## src/rtl/shader_spi_pkg.sv

```systemverilog
// Shared definitions for the shader SPI loader.
//   - spi_state_e     : controller states (IDLE, LOW, HIGH, STALL, HOLD)
//   - CLK_DIV_DEFAULT : default SCLK half-period in clk cycles
//   - div_reload()    : reload value for the 8-bit half-period down-counter
package shader_spi_pkg;

    localparam int unsigned CLK_DIV_DEFAULT = 2;

    typedef enum logic [2:0] {
        ST_IDLE,
        ST_LOW,
        ST_HIGH,
        ST_STALL,
        ST_HOLD
    } spi_state_e;

    // The counter runs CLK_DIV-1 down to 0, so the expire strobe lands on
    // the CLK_DIV-th enabled cycle.
    function automatic logic [7:0] div_reload(input int unsigned div);
        return 8'(div - 1);
    endfunction

endpackage

```

## src/rtl/shader_spi_loader_if.sv

```systemverilog
// Host-side byte stream of the shader SPI loader.
//   tx_valid/tx_data/tx_last/tx_ready : byte handshake towards the SPI link
//   rx_valid/rx_data                  : received byte, one-cycle strobe
//   busy/done                         : frame status
// master = host driving bytes, slave = the loader.
interface shader_spi_loader_if;
    logic       tx_valid;
    logic [7:0] tx_data;
    logic       tx_last;
    logic       tx_ready;
    logic       rx_valid;
    logic [7:0] rx_data;
    logic       busy;
    logic       done;

    modport master (
        output tx_valid, tx_data, tx_last,
        input  tx_ready, rx_valid, rx_data, busy, done
    );

    modport slave (
        input  tx_valid, tx_data, tx_last,
        output tx_ready, rx_valid, rx_data, busy, done
    );
endinterface

```

## src/rtl/spi_half_period_timer.sv

```systemverilog
// 8-bit down-counter pacing the SPI half periods.
//   clk, rst_n : system clock, asynchronous active-low reset
//   en         : count while high; reloads while low
//   expire     : one-cycle strobe every CLK_DIV enabled cycles
module spi_half_period_timer
    import shader_spi_pkg::*;
#(
    parameter int unsigned CLK_DIV = CLK_DIV_DEFAULT
) (
    input  logic clk,
    input  logic rst_n,
    input  logic en,
    output logic expire
);

    localparam logic [7:0] RELOAD = div_reload(CLK_DIV);

    logic [7:0] cnt_q;
    logic [7:0] cnt_d;

    always_comb begin
        expire = en && (cnt_q == 8'd0);
        cnt_d  = cnt_q;
        // Holding the counter at RELOAD while disabled means the first
        // enabled cycle always starts a full half period.
        if (!en || expire) begin
            cnt_d = RELOAD;
        end else begin
            cnt_d = cnt_q - 8'd1;
        end
    end

    always_ff @(posedge clk or negedge rst_n) begin
        if (!rst_n) begin
            cnt_q <= '0;
        end else begin
            cnt_q <= cnt_d;
        end
    end

endmodule

```

## src/rtl/shader_spi_loader.sv

```systemverilog
// SPI mode-0 master that streams bytes to a shader chip and returns the
// bytes clocked back on MISO.
//   clk, rst_n  : system clock, asynchronous active-low reset
//   host        : byte stream interface (slave modport)
//   spi_cs      : chip select, active-low
//   spi_sclk    : SPI clock, idle low
//   spi_mosi    : serial data out, MSB first
//   spi_miso    : serial data in, sampled as SCLK rises
module shader_spi_loader
    import shader_spi_pkg::*;
#(
    parameter int unsigned CLK_DIV = CLK_DIV_DEFAULT
) (
    input  logic                 clk,
    input  logic                 rst_n,
    shader_spi_loader_if.slave   host,
    output logic                 spi_cs,
    output logic                 spi_sclk,
    output logic                 spi_mosi,
    input  logic                 spi_miso
);

    spi_state_e state_q, state_d;
    logic [6:0] tx_rem_q, tx_rem_d;     // bits still to send after the one on MOSI
    logic       last_q, last_d;
    logic [2:0] bit_cnt_q, bit_cnt_d;
    logic [7:0] rx_sh_q, rx_sh_d;
    logic [7:0] rx_data_q, rx_data_d;
    logic       rx_valid_q, rx_valid_d;
    logic       done_q, done_d;
    logic       cs_q, cs_d;
    logic       sclk_q, sclk_d;
    logic       mosi_q, mosi_d;
    logic       csw_q, csw_d;           // enforcing minimum CS-high time in IDLE
    logic       tx_ready;
    logic       take;
    logic       timer_en;
    logic       expire;

    assign timer_en = (state_q == ST_LOW) || (state_q == ST_HIGH) ||
                      (state_q == ST_HOLD) || ((state_q == ST_IDLE) && csw_q);

    spi_half_period_timer #(.CLK_DIV(CLK_DIV)) u_timer (
        .clk    (clk),
        .rst_n  (rst_n),
        .en     (timer_en),
        .expire (expire)
    );

    always_comb begin
        state_d    = state_q;
        tx_rem_d   = tx_rem_q;
        last_d     = last_q;
        bit_cnt_d  = bit_cnt_q;
        rx_sh_d    = rx_sh_q;
        rx_data_d  = rx_data_q;
        rx_valid_d = 1'b0;
        done_d     = 1'b0;
        cs_d       = cs_q;
        sclk_d     = sclk_q;
        mosi_d     = mosi_q;
        csw_d      = csw_q;
        tx_ready   = 1'b0;

        case (state_q)
            ST_IDLE: begin
                tx_ready = !csw_q;
                if (csw_q && expire) begin
                    csw_d = 1'b0;
                end
            end
            ST_LOW: begin
                if (expire) begin
                    sclk_d  = 1'b1;
                    rx_sh_d = {rx_sh_q[6:0], spi_miso};
                    state_d = ST_HIGH;
                end
            end
            ST_HIGH: begin
                if (expire) begin
                    sclk_d = 1'b0;
                    if (bit_cnt_q != 3'd0) begin
                        bit_cnt_d = bit_cnt_q - 3'd1;
                        mosi_d    = tx_rem_q[6];
                        tx_rem_d  = {tx_rem_q[5:0], 1'b0};
                        state_d   = ST_LOW;
                    end else begin
                        // rx_sh_q already holds bit 0: it was captured on this bit's rising edge.
                        rx_valid_d = 1'b1;
                        rx_data_d  = rx_sh_q;
                        if (last_q) begin
                            state_d = ST_HOLD;
                        end else begin
                            // Offer the handshake now so a waiting byte follows with no gap;
                            // otherwise park in STALL (overridden below on a handshake).
                            tx_ready = 1'b1;
                            state_d  = ST_STALL;
                        end
                    end
                end
            end
            ST_STALL: begin
                tx_ready = 1'b1;
            end
            ST_HOLD: begin
                if (expire) begin
                    cs_d    = 1'b1;
                    mosi_d  = 1'b0;
                    done_d  = 1'b1;
                    csw_d   = 1'b1;
                    state_d = ST_IDLE;
                end
            end
            default: begin
                state_d = ST_IDLE;
            end
        endcase

        // Byte acceptance is common to IDLE, HIGH exit and STALL.
        take = host.tx_valid && tx_ready;
        if (take) begin
            tx_rem_d  = host.tx_data[6:0];
            last_d    = host.tx_last;
            bit_cnt_d = 3'd7;
            mosi_d    = host.tx_data[7];
            cs_d      = 1'b0;
            sclk_d    = 1'b0;
            state_d   = ST_LOW;
        end
    end

    always_ff @(posedge clk or negedge rst_n) begin
        if (!rst_n) begin
            state_q    <= ST_IDLE;
            tx_rem_q   <= '0;
            last_q     <= 1'b0;
            bit_cnt_q  <= '0;
            rx_sh_q    <= '0;
            rx_data_q  <= '0;
            rx_valid_q <= 1'b0;
            done_q     <= 1'b0;
            cs_q       <= 1'b1;
            sclk_q     <= 1'b0;
            mosi_q     <= 1'b0;
            csw_q      <= 1'b0;
        end else begin
            state_q    <= state_d;
            tx_rem_q   <= tx_rem_d;
            last_q     <= last_d;
            bit_cnt_q  <= bit_cnt_d;
            rx_sh_q    <= rx_sh_d;
            rx_data_q  <= rx_data_d;
            rx_valid_q <= rx_valid_d;
            done_q     <= done_d;
            cs_q       <= cs_d;
            sclk_q     <= sclk_d;
            mosi_q     <= mosi_d;
            csw_q      <= csw_d;
        end
    end

    assign spi_cs        = cs_q;
    assign spi_sclk      = sclk_q;
    assign spi_mosi      = mosi_q;
    assign host.tx_ready = tx_ready;
    assign host.rx_valid = rx_valid_q;
    assign host.rx_data  = rx_data_q;
    assign host.done     = done_q;
    assign host.busy     = (state_q != ST_IDLE);

endmodule

```

## src/flat_wrapper.sv

```systemverilog
// flat-port wrapper written by rule: the top's interface ports become plain ports
module shader_spi_loader_flat import shader_spi_pkg::*;
#(
    parameter int unsigned CLK_DIV = CLK_DIV_DEFAULT
)
  (clk, rst_n, spi_cs, spi_sclk, spi_mosi, spi_miso, host_tx_valid, host_tx_data, host_tx_last, host_tx_ready, host_rx_valid, host_rx_data, host_busy, host_done);
  shader_spi_loader_if host_i ();
  input  logic clk;
  input  logic rst_n;
  output logic spi_cs;
  output logic spi_sclk;
  output logic spi_mosi;
  input  logic spi_miso;
  input wire logic [$bits(host_i.tx_valid)-1:0] host_tx_valid;
  input wire logic [$bits(host_i.tx_data)-1:0] host_tx_data;
  input wire logic [$bits(host_i.tx_last)-1:0] host_tx_last;
  output wire logic [$bits(host_i.tx_ready)-1:0] host_tx_ready;
  output wire logic [$bits(host_i.rx_valid)-1:0] host_rx_valid;
  output wire logic [$bits(host_i.rx_data)-1:0] host_rx_data;
  output wire logic [$bits(host_i.busy)-1:0] host_busy;
  output wire logic [$bits(host_i.done)-1:0] host_done;
  assign host_i.tx_valid = host_tx_valid;
  assign host_i.tx_data = host_tx_data;
  assign host_i.tx_last = host_tx_last;
  assign host_tx_ready = host_i.tx_ready;
  assign host_rx_valid = host_i.rx_valid;
  assign host_rx_data = host_i.rx_data;
  assign host_busy = host_i.busy;
  assign host_done = host_i.done;
  shader_spi_loader #(.CLK_DIV(CLK_DIV)) u_core (.clk(clk), .rst_n(rst_n), .host(host_i), .spi_cs(spi_cs), .spi_sclk(spi_sclk), .spi_mosi(spi_mosi), .spi_miso(spi_miso));
endmodule
```

## config.mk

```make
export PLATFORM = asap7
export DESIGN_NAME = shader_spi_loader_flat
export DESIGN_NICKNAME = d
export VERILOG_FILES = /design/src/rtl/shader_spi_pkg.sv /design/src/rtl/shader_spi_loader_if.sv /design/src/rtl/spi_half_period_timer.sv /design/src/rtl/shader_spi_loader.sv /design/src/flat_wrapper.sv
export SDC_FILE = /design/constraint.sdc
export NUM_CORES = 1
export LEC_CHECK = 0
export BUFFER_PORTS_ARGS = -buffer_cell BUFx2_ASAP7_75t_R
export CORE_AREA = 1 1 9 9.2
export CORNER = WC
export CTS_CLUSTER_SIZE = 10
export DETAILED_ROUTE_END_ITERATION = 16
export DIE_AREA = 0 0 10 10.2
export PLACE_DENSITY = 0.76
export REMOVE_ABC_BUFFERS = 1
export SLEW_MARGIN = 25
export SYNTH_ARGS = -nofsm -noshare
export SYNTH_HDL_FRONTEND = slang
export SYNTH_HIERARCHICAL = 1
export SYNTH_MINIMUM_KEEP_SIZE = 0
export SYNTH_SLANG_ARGS = --single-unit
```

## constraint.sdc

```tcl
# times in ps, capacitances in fF
create_clock -name clk -period 720 [get_ports clk]
set_input_delay 36 -clock clk [delete_from_list [all_inputs] [get_ports clk]]
set_output_delay 36 -clock clk [all_outputs]
set_load 10 [all_outputs]
```

# ---- Yosys cells after proc, flatten, opt, wreduce, memory -nomap -nowiden
# Index checks and enable logic that the tools add are counted.
dict set report op_classes {
  addsub 2
  reduce_logical 30
  n_eq_ne 11
  n_bitwise 1
  n_mux 37
}
# op n
set ops {}
lappend ops {{$mux 3} 10}
lappend ops {{$mux 7} 4}
lappend ops {{$mux 1} 17}
lappend ops {{$pmux 3 s4} 1}
lappend ops {{$reduce_and 3->1} 4}
lappend ops {{$reduce_bool 3->1} 4}
lappend ops {{$reduce_bool 2->1} 5}
lappend ops {{$ne 3x1->1 const B} 3}
lappend ops {{$logic_not 8->1} 1}
lappend ops {{$mux 8} 1}
lappend ops {{$reduce_and 4->1} 2}
lappend ops {{$sub 8x1->8 const B} 1}
lappend ops {{$eq 3x2->1 const B} 2}
lappend ops {{$pmux 1 s2} 3}
lappend ops {{$logic_and 1x1->1} 4}
lappend ops {{$logic_or 1x1->1} 4}
lappend ops {{$ne 2x1->1 const B} 2}
lappend ops {{$reduce_and 2->1} 2}
lappend ops {{$eq 3x1->1 const B} 1}
lappend ops {{$eq 3x3->1 const B} 1}
lappend ops {{$logic_not 3->1} 1}
lappend ops {{$ne 3x2->1 const B} 1}
lappend ops {{$pmux 1 s3} 1}
lappend ops {{$sub 3x1->3 const B} 1}
lappend ops {{other kinds (4)} 5}
dict set report word_totals {
  register_bits 44
  elab_cells 94
  input_bits 13
  output_inout_bits 15
}

# ---- Depth between registers and ports, before layout
# Gate-level depths: netlist of run 1.
dict set report logic_depth {
  ltp_word 10
  depth_mapped 11
  depth_no_buf 8
}

# ---- By module
# The synthesis of run 1 kept the hierarchy.
# module cells_each instances area_per_inst_um2 seq_area_each_um2
set by_module_without_submodules {}
lappend by_module_without_submodules {shader_spi_loader 183 1 28.139 13.647}
lappend by_module_without_submodules {spi_half_period_timer 37 1 6.007 3.033}

# ---- Least setup slack after synthesis of run 1
# OpenSTA, ideal clock, no wires.
dict set report synth_path {
  kind {reg2reg}
  startpoint {register u_core.state_q[1]}
  endpoint {register u_core.sclk_q, in the netlist u_core/spi_sclk}
  arrival_ps 515.9
  required_time_ps 685.0
  setup_ps 35.0
  synth_period_minus_slack_ps 551.0
  stages_incl_launch_ff 12
  path_slack_ps 169.0
  path_cell_list {DFFASRHQNx1 -> BUFx6f -> INVx2 -> BUFx2 -> AO21x1 -> AOI21x1 -> AND3x1 -> INVx1 -> OR4x1 -> BUFx2 -> OA21x2 -> NOR2x1}
}
dict set report synth_between {
  elab_chain_len 10
  elab_cells_between_ends 19
  classes_between {eq/ne: 6; mux: 4; reduce/logical: 9}
}
# item line
set synth_rtl {}
lappend synth_rtl {{from (decl)} shader_spi_loader.sv:23} ;# spi_state_e state_q, state_d;
lappend synth_rtl {{from (signal assigned)} shader_spi_loader.sv:147} ;# state_q <= state_d;
lappend synth_rtl {{$eq 3x1->1 / $eq 3x2->1 (equally long branches)} shader_spi_loader.sv:40} ;# assign timer_en = (state_q == ST_LOW) || (state_q == ST_HIGH) ||
lappend synth_rtl {{$logic_or 1x1->1 (2 in series)} shader_spi_loader.sv:40}
lappend synth_rtl {{$logic_or 1x1->1 *} shader_spi_loader.sv:41} ;# (state_q == ST_HOLD) || ((state_q == ST_IDLE) && csw_q);
lappend synth_rtl {{net u_core.timer_en} shader_spi_loader.sv:37} ;# logic timer_en;
lappend synth_rtl {{$logic_and 1x1->1 *} spi_half_period_timer.sv:22} ;# expire = en && (cnt_q == 8'd0);
lappend synth_rtl {{net u_core.expire} shader_spi_loader.sv:38} ;# logic expire;
lappend synth_rtl {{$mux 1} shader_spi_loader.sv:80} ;# if (expire) begin
lappend synth_rtl {{$pmux 1 s3} shader_spi_loader.sv:65} ;# case (state_q)
lappend synth_rtl {{$logic_and 1x1->1} shader_spi_loader.sv:120} ;# take = host.tx_valid && tx_ready;
lappend synth_rtl {{$ne 3x1->1 (no source line) / $reduce_bool 3->1 (equally long branches)} --}
lappend synth_rtl {{$reduce_and 3->1 (no source line)} --}
lappend synth_rtl {{to (signal assigned)} shader_spi_loader.sv:156} ;# sclk_q <= sclk_d;
lappend synth_rtl {{to (decl)} shader_spi_loader.sv:32} ;# logic sclk_q, sclk_d;
# Mark *: on every way through the listed nets, which the timed path passes. The rest lies on a longest branch.
# A chain may end at the register's enable or synchronous reset.

# ---- Final worst setup path of run 1
dict set report layout_path {
  startpoint {register u_core.state_q[0]}
  endpoint {output port host_tx_ready}
}
dict set report layout_between {
  elab_chain_len 7
  elab_cells_between_ends 12
  classes_between {eq/ne: 4; mux: 2; reduce/logical: 6}
}
# item line
set layout_rtl {}
lappend layout_rtl {{$eq 3x1->1 / $eq 3x2->1 (equally long branches)} shader_spi_loader.sv:40}
lappend layout_rtl {{$logic_or 1x1->1 (2 in series)} shader_spi_loader.sv:40}
lappend layout_rtl {{$logic_or 1x1->1 *} shader_spi_loader.sv:41}
lappend layout_rtl {{net u_core.timer_en} shader_spi_loader.sv:37}
lappend layout_rtl {{$logic_and 1x1->1 *} spi_half_period_timer.sv:22}
lappend layout_rtl {{net u_core.expire} shader_spi_loader.sv:38}
lappend layout_rtl {{$mux 1 *} shader_spi_loader.sv:80}
lappend layout_rtl {{$pmux 1 s3 *} shader_spi_loader.sv:65}
lappend layout_rtl {{to (decl)} flat_wrapper.sv:17} ;# output wire logic [$bits(host_i.tx_ready)-1:0] host_tx_ready;
# Marks and branches as above.

==> impl_metrics.py, run 1 <==
metrics = {
    "clocking": {
        "clock_latency_ps": 83,
        "cts_sinks": 44,
        "clkTransAtPathRegs_ps": 62,
        "cts.htree.levels": 2,
        "clock_path_buffers": 2,
        "cts_tree": "built",
        "cts_setup_buffers": 0,
        "cts_made_buffers": 5,
        "root_buffer": "BUFx2",
    },
    "place": {
        "gp_congestion": 0.554,
        "hpwlAfterDp_um": 381,
        "dpl_cell_area_um2": 38.0,
        "dp_cells": 337,
        "pre_cts_slack_ps": 130,
        "port_buffers": 27,
    },
    "power_and_ir_drop": {
        "p_per_area_mw_per_mm2": 5400,
        "p_leak_nw": 388,
        "max-vdd-ir-drop_mv": 1.25,
    },
    "floorplanning": {
        "die_h_um": 10.2,
        "core-area_um2": 64.3,
        "die-area_um2": 102,
        "placementRows": 30,
        "dieWidth_um": 10,
        "initial_utilization_pct": 53.1,
        "ios": 28,
    },
    "timing": {
        "tns_ps": 0,
        "hold_viol": 0,
        "rsz0062_at_grt": "no",
        "tightestPinTransition_ps": 155,
        "clock_skew_ps": 9.92,
        "setup_violations": 0,
        "timing.final.crit_share_pct": 93.0,
        "drv_slew": 0,
        "timing.final.crit_period_ps": 670,
        "fmax_mhz": 1490,
        "maxSlewHeadroom_pct": 51.6,
        "setup_slack_ps": 50.1,
    },
    "route": {
        "dr_wl_m4_um": 42,
        "drc": 0,
        "firstDrtPassIters": 3,
        "drt-m2-wl_um": 201,
        "dr_wl_m3_um": 268,
        "viasPerCell": 6.45,
        "postRouteAntennaNets": 0,
        "wl_per_cell_um": 1.49,
        "vias": 2282,
        "drt-initial-drc-count": 56,
        "finalWirelength_um": 527,
    },
    "logic_synthesis": {
        "yosys-top-cells-area": "DFFASRHQNx1 (49%), AOI21x1 (6.8%), OA21x2 (4.5%)",
        "synthCells": 220,
        "synth_warnings": 34,
        "yosys.area.top_type": "DFFASRHQNx1",
        "synth.top_cell.area_share_pct": 48.8,
        "synth-seq-cells": 44,
        "synth_seq_area_share_pct": 48.8,
        "synth_cell_types": 33,
        "synthesis.area_um2": 34.1,
        "syn_area_per_cell_um2": 0.155,
    },
    "setup_path": {
        "worst-path-max-fanout": 11,
        "worstSetupEndpointType": "output port",
        "required_ps": 684,
        "setup.worst_path.start_class": "flip-flop",
        "regToRegSetupSlack_ps": 115,
        "arrival_ps": 634,
        "worstSetupPathType": "reg2out",
    },
    "global_route": {
        "grt_max_degree": 24,
        "grt_pass1_wl_um": 906,
        "grt_usage_pct": 6.82,
        "overflow": 0,
        "grt_pass1_vias": 2114,
    },
    "hold_path": {
        "hold_class": "in2reg",
    },
    "outcome": {
        "status": "completed",
    },
    "final_layout": {
        "final_common_cell": "BUFx2",
        "syn_to_final_growth_pct": 15.3,
        "stdcell_area_um2": 39.4,
        "final_cell_mix": "BUFx2 (46), DFFASRHQNx1 (44), TIEHIx1 (44)",
        "fin_cells": 354,
        "fin_nets": 306,
        "drive_above_1_share_pct": 38.8,
        "n_antenna_cell": 0,
    },
    "job": {
        "cap_violations": 0,
    },
}
## synth_stat cells
| master | instances |
|---|---|
| AND2x2 | 14 |
| XOR2x2 | 2 |
| BUFx3 | 2 |
| OR4x1 | 3 |
| INVx1 | 21 |
| AND3x1 | 8 |
| AO211x2 | 1 |
| AND4x2 | 1 |
| OAI21x1 | 2 |
| OR2x4 | 1 |
| AOI21x1 | 20 |
| DFFASRHQNx1 | 44 |
| NOR2x1 | 5 |
| AND4x1 | 6 |
| AO21x1 | 2 |
| AND5x1 | 9 |
| AO21x2 | 10 |
| OR5x1 | 1 |
| BUFx6f | 8 |
| NAND3x1 | 1 |
| INVx2 | 1 |
| OA21x2 | 15 |
| OR2x2 | 2 |
| OR3x2 | 2 |
| TIEHIx1 | 2 |
| OA211x2 | 12 |
| BUFx2 | 5 |
| BUFx12f | 1 |
| OR3x1 | 1 |
| BUFx4f | 1 |
| NAND2x1 | 13 |
| XNOR2x2 | 3 |
| AND2x4 | 1 |
## stage by stage
stage	hold WS (ps)	power (mW)	utilization (%)
2_1_floorplan	-6.84	0.168	-
3_3_place_gp	73.6	0.182	59.1
3_5_place_dp	74.2	0.183	59.1
4_1_cts	1.76	0.213	61.1
5_1_grt	5.97	0.220	61.2
6_report	9.39	0.212	61.2
## logic make-up (layout without fill, tap and decap cells)
group,after synthesis,in the layout,share of synthesized area (%)
AND/OR/NAND/NOR,68,68,19.3
AO/OA/AOI/OAI,62,62,20.3
flip-flops,44,44,48.8
buffers and inverters,39,71,8.97
XOR/XNOR,5,5,2.35
other,2,44,0.256
## power breakdown
part / leakage [nW] / switching (mW) / internal [mW]
registers: 98.1 / 0.0175 / 0.0705
logic: 279 / 0.0492 / 0.0451
clock network: 11.4 / 0.0184 / 0.0113
total: 388 / 0.0852 / 0.127
## final cells by class
| class | instances | area, um2 |
|---|---|---|
| Multi-Input combinational cell | 135 | 14.3 |
| Timing Repair Buffer | 41 | 2.99 |
| Fill cell | 369 | 24.9 |
| Tie cell | 44 | 1.92 |
| Clock buffer | 6 | 0.569 |
| Clock inverter | 2 | 0.160 |
| Inverter | 22 | 0.977 |
| Sequential cell | 44 | 16.7 |
| Tap cell | 60 | 1.75 |
## state kept, by name, summed over array words and instances, names as in the netlist
register,cells
u_core/csw_q,1
u_core/host.rx_data,8
u_core/rx_sh_q,8
u_core/spi_cs,1
u_core/state_q,3
u_core/u_timer/cnt_q,8
u_core/spi_mosi,1
u_core/host.done,1
u_core/host.rx_valid,1
u_core/last_q,1
u_core/bit_cnt_q,3
u_core/tx_rem_q,7
u_core/spi_sclk,1
## critical path: stages, from the launching register on
cell,delay (ps)
DFFASRHQNx1,150
AND4x1,50
AO21x1,38
AOI21x1,37
AND3x1,80
AND4x2,93
OR2x2,43
BUFx2,57
## metal layers
metal  GRT usage [%]  vias to the layer above  part of all wire [%]
M7                 0                        -                     0
M6                 0                        0                     0
M5              1.97                        0                   2.7
M4              2.48                       18                   8.0
M3              14.1                      118                    51
M2              14.7                     1289                    38
M1                 -                      857                     -
## worst paths after layout
check | to | depth (start not counted) | from
max | host_tx_ready | 7 | u_core/state_q[0]
min | u_core/last_q | 3 | host_tx_valid
max reg2reg | u_core/state_q[1] | 7 | u_core/state_q[0]
min reg2reg | u_core/rx_sh_q[7] | 1 | u_core/rx_sh_q[7]
max in group asynchronous | u_core/u_timer/cnt_q[5] | 5 | rst_n
min in group asynchronous | u_core/spi_cs | 5 | rst_n
## timing repair
item | in CTS | in global routing
gates resized for setup | 0 | 0
hold endpoints to repair | 26 | 1
hold buffers | 8 | 1
Power figures use the tool's default switching activity.
==> run 2: changes to the inputs <==
--- a/config.mk
+++ b/config.mk
@@ -6,12 +6,13 @@
 export NUM_CORES = 1
 export LEC_CHECK = 0
 export BUFFER_PORTS_ARGS = -buffer_cell BUFx2_ASAP7_75t_R
-export CORE_AREA = 1 1 9 9.2
+export CORE_AREA = 1 1 8.8 9
 export CORNER = WC
 export CTS_CLUSTER_SIZE = 10
 export DETAILED_ROUTE_END_ITERATION = 16
-export DIE_AREA = 0 0 10 10.2
-export PLACE_DENSITY = 0.76
+export DIE_AREA = 0 0 9.8 10
+export HOLD_SLACK_MARGIN = 6.0
+export PLACE_DENSITY = 0.79
 export REMOVE_ABC_BUFFERS = 1
 export SLEW_MARGIN = 25
 export SYNTH_ARGS = -nofsm -noshare
==> run 2 against run 1 <==
Net effect:
- clock power decreased by 7.4%
- worst setup slack got worse by 13 ps
- clock-buffer cell count decreased by 1
- sequential share of layout area increased by 0.079 points
- via count decreased by 2.7%
- flip-flop and latch count unchanged
- critical path type unchanged
==> impl_metrics.py, run 2 (same netlist as run 1, synthesis figures left out) <==
metrics = {
    "outcome": {
        "status": "completed",
    },
    "global_route": {
        "busiest_layer": "M2",
        "grt_pass1_wl_um": 909,
        "globalRoutem2Util_pct": 15.3,
        "grt_usage_pct": 7.06,
        "grt_use_m4_pct": 2.34,
        "overflow": 0,
        "grt_max_degree": 25,
        "grt_pass1_vias": 2053,
        "m3_usage_pct": 14.9,
    },
    "setup_path": {
        "reg2reg_to": "u_core/spi_sclk",
        "worstReg2RegStart": "u_core/state_q[0]",
        "regToRegSetupSlack_ps": 104,
        "setup.worst_path.start_class": "flip-flop",
        "worst-path-max-fanout": 11,
        "worstSetupPathType": "reg2out",
        "slowest_stage": "DFFASRHQNx1",
        "worstSetupEndpointType": "output port",
        "arrival_ps": 646,
        "critPathMaxStageDelay_ps": 152,
        "cp_cell_sequence": "AND4x1 -> AO21x1 -> AOI21x1 -> AND3x1 -> AND4x2 -> OR2x2 -> BUFx2",
        "required_ps": 684,
        "worst_r2r_path_depth": 8,
    },
    "clocking": {
        "ctsResizeCount": 0,
        "cts_setup_buffers": 0,
        "cts_made_buffers": 5,
        "cts_hold_buf": 10,
        "clkTransAtPathRegs_ps": 68,
        "cts.htree.levels": 2,
        "clock_path_buffers": 2,
        "cts_tree": "built",
        "cts_sinks": 44,
        "root_buffer": "BUFx2",
        "clock_latency_ps": 85,
    },
    "route": {
        "postRouteAntennaNets": 0,
        "drt-initial-drc-count": 47,
        "drc": 0,
        "dr_wl_m3_um": 285,
        "drt-m2-wl_um": 192,
        "viasPerCell": 6.29,
        "firstDrtPassIters": 4,
        "dr_wl_m4_um": 43,
        "finalWirelength_um": 533,
        "vias": 2220,
        "wl_per_cell_um": 1.51,
    },
    "final_layout": {
        "fill_cells": 309,
        "fin_nets": 307,
        "final_common_cell": "BUFx2",
        "regArea_um2": 16.7,
        "multiInputGateArea_um2": 14.3,
        "syn_to_final_growth_pct": 15.1,
        "final_cell_mix": "BUFx2 (47), DFFASRHQNx1 (44), TIEHIx1 (44)",
        "drive_above_1_share_pct": 39.0,
        "n_antenna_cell": 0,
        "fin_util_pct": 65.0,
    },
    "floorplanning": {
        "die_h_um": 10,
        "placementRows": 29,
        "initial_utilization_pct": 56.5,
        "core-area_um2": 60.5,
        "ios": 28,
        "dieWidth_um": 9.80,
        "die-area_um2": 98.0,
    },
    "timing": {
        "drv_slew": 0,
        "hold_viol": 0,
        "setup_slack_ps": 37.5,
        "tightestPinTransition_ps": 163,
        "tns_ps": 0,
        "rsz0062_at_grt": "no",
        "setup_violations": 0,
        "clock_skew_ps": 9.99,
        "timing.final.crit_period_ps": 682,
        "maxSlewHeadroom_pct": 49.0,
        "timing.final.crit_share_pct": 94.8,
        "fmax_mhz": 1470,
    },
    "place": {
        "port_buffers": 27,
        "pre_cts_slack_ps": 119,
        "gp_congestion": 0.561,
        "hpwlAfterDp_um": 394,
    },
    "hold_path": {
        "min_from": "host_tx_valid",
        "worstHoldEndpoint": "u_core/spi_sclk",
        "hold_depth": 3,
        "hold_class": "in2reg",
    },
    "power_and_ir_drop": {
        "p_leak_nw": 387,
        "max-vdd-ir-drop_mv": 1.41,
        "p_per_area_mw_per_mm2": 5370,
    },
    "job": {
        "cap_violations": 0,
    },
}
[run 2: cell count changes in the layout (fill, tap and decap cells not counted), sizes merged]
| cell | change |
|---|---|
| INV | +1 |
[run 2: area by class of cell]
cell class | instances | share of cell area, %
flip-flops and latches | 44 | 42.4
well taps | 58 | 4.30
clock buffers | 5 | 0.928
clock inverters | 3 | 0.705
tie cells | 44 | 4.90
inverters | 22 | 2.49
repair buffers | 42 | 7.79
multi-input cells | 135 | 36.4
[run 2: stage by stage]
step / instances / instance area (um2) / power [mW] / hold slack (ps)
floorplan: 245 / 33.9 / 0.168 / -6.84
global placement: 335 / 37.9 / 0.182 / 74.1
detailed placement: 335 / 37.9 / 0.184 / 74.5
CTS: 353 / 39.3 / 0.211 / 11.0
global route: 353 / 39.3 / 0.219 / 11.3
finish: 353 / 39.3 / 0.211 / 14.0
[run 2: where the power goes]
group | switching, mW | internal (mW) | leakage, nW
clock | 0.0199 | 0.00765 | 9.31
combinational | 0.0492 | 0.0457 | 280
sequential | 0.0179 | 0.0705 | 98.1
[run 2: how the worst max path moves through the flow]
stage / slack [ps] / start / end
2_1_floorplan: 114 / u_core/state_q[1] / u_core/spi_mosi
5_1_grt: 15 / u_core/state_q[0] / host_tx_ready
3_5_place_dp: 119 / u_core/state_q[0] / u_core/state_q[1]
6_report: 38 / u_core/state_q[0] / host_tx_ready
4_1_cts: 41 / u_core/state_q[0] / host_tx_ready
3_3_place_gp: 131 / u_core/state_q[0] / u_core/state_q[1]
[run 2: per-layer routing]
layer | up-vias | share of wire (%)
M1 | 859 | -
M2 | 1228 | 36
M3 | 114 | 53
M4 | 19 | 8.1
M5 | 0 | 2.3
M6 | 0 | 0
M7 | - | 0
[run 2: critical path, delay by kind of cell (launching register included)]
family                 cells  cell delay (ps)
AND/OR/NAND/NOR            4              275
flip-flops                 1              152
AO/OA/AOI/OAI              2               76
buffers and inverters      1               56
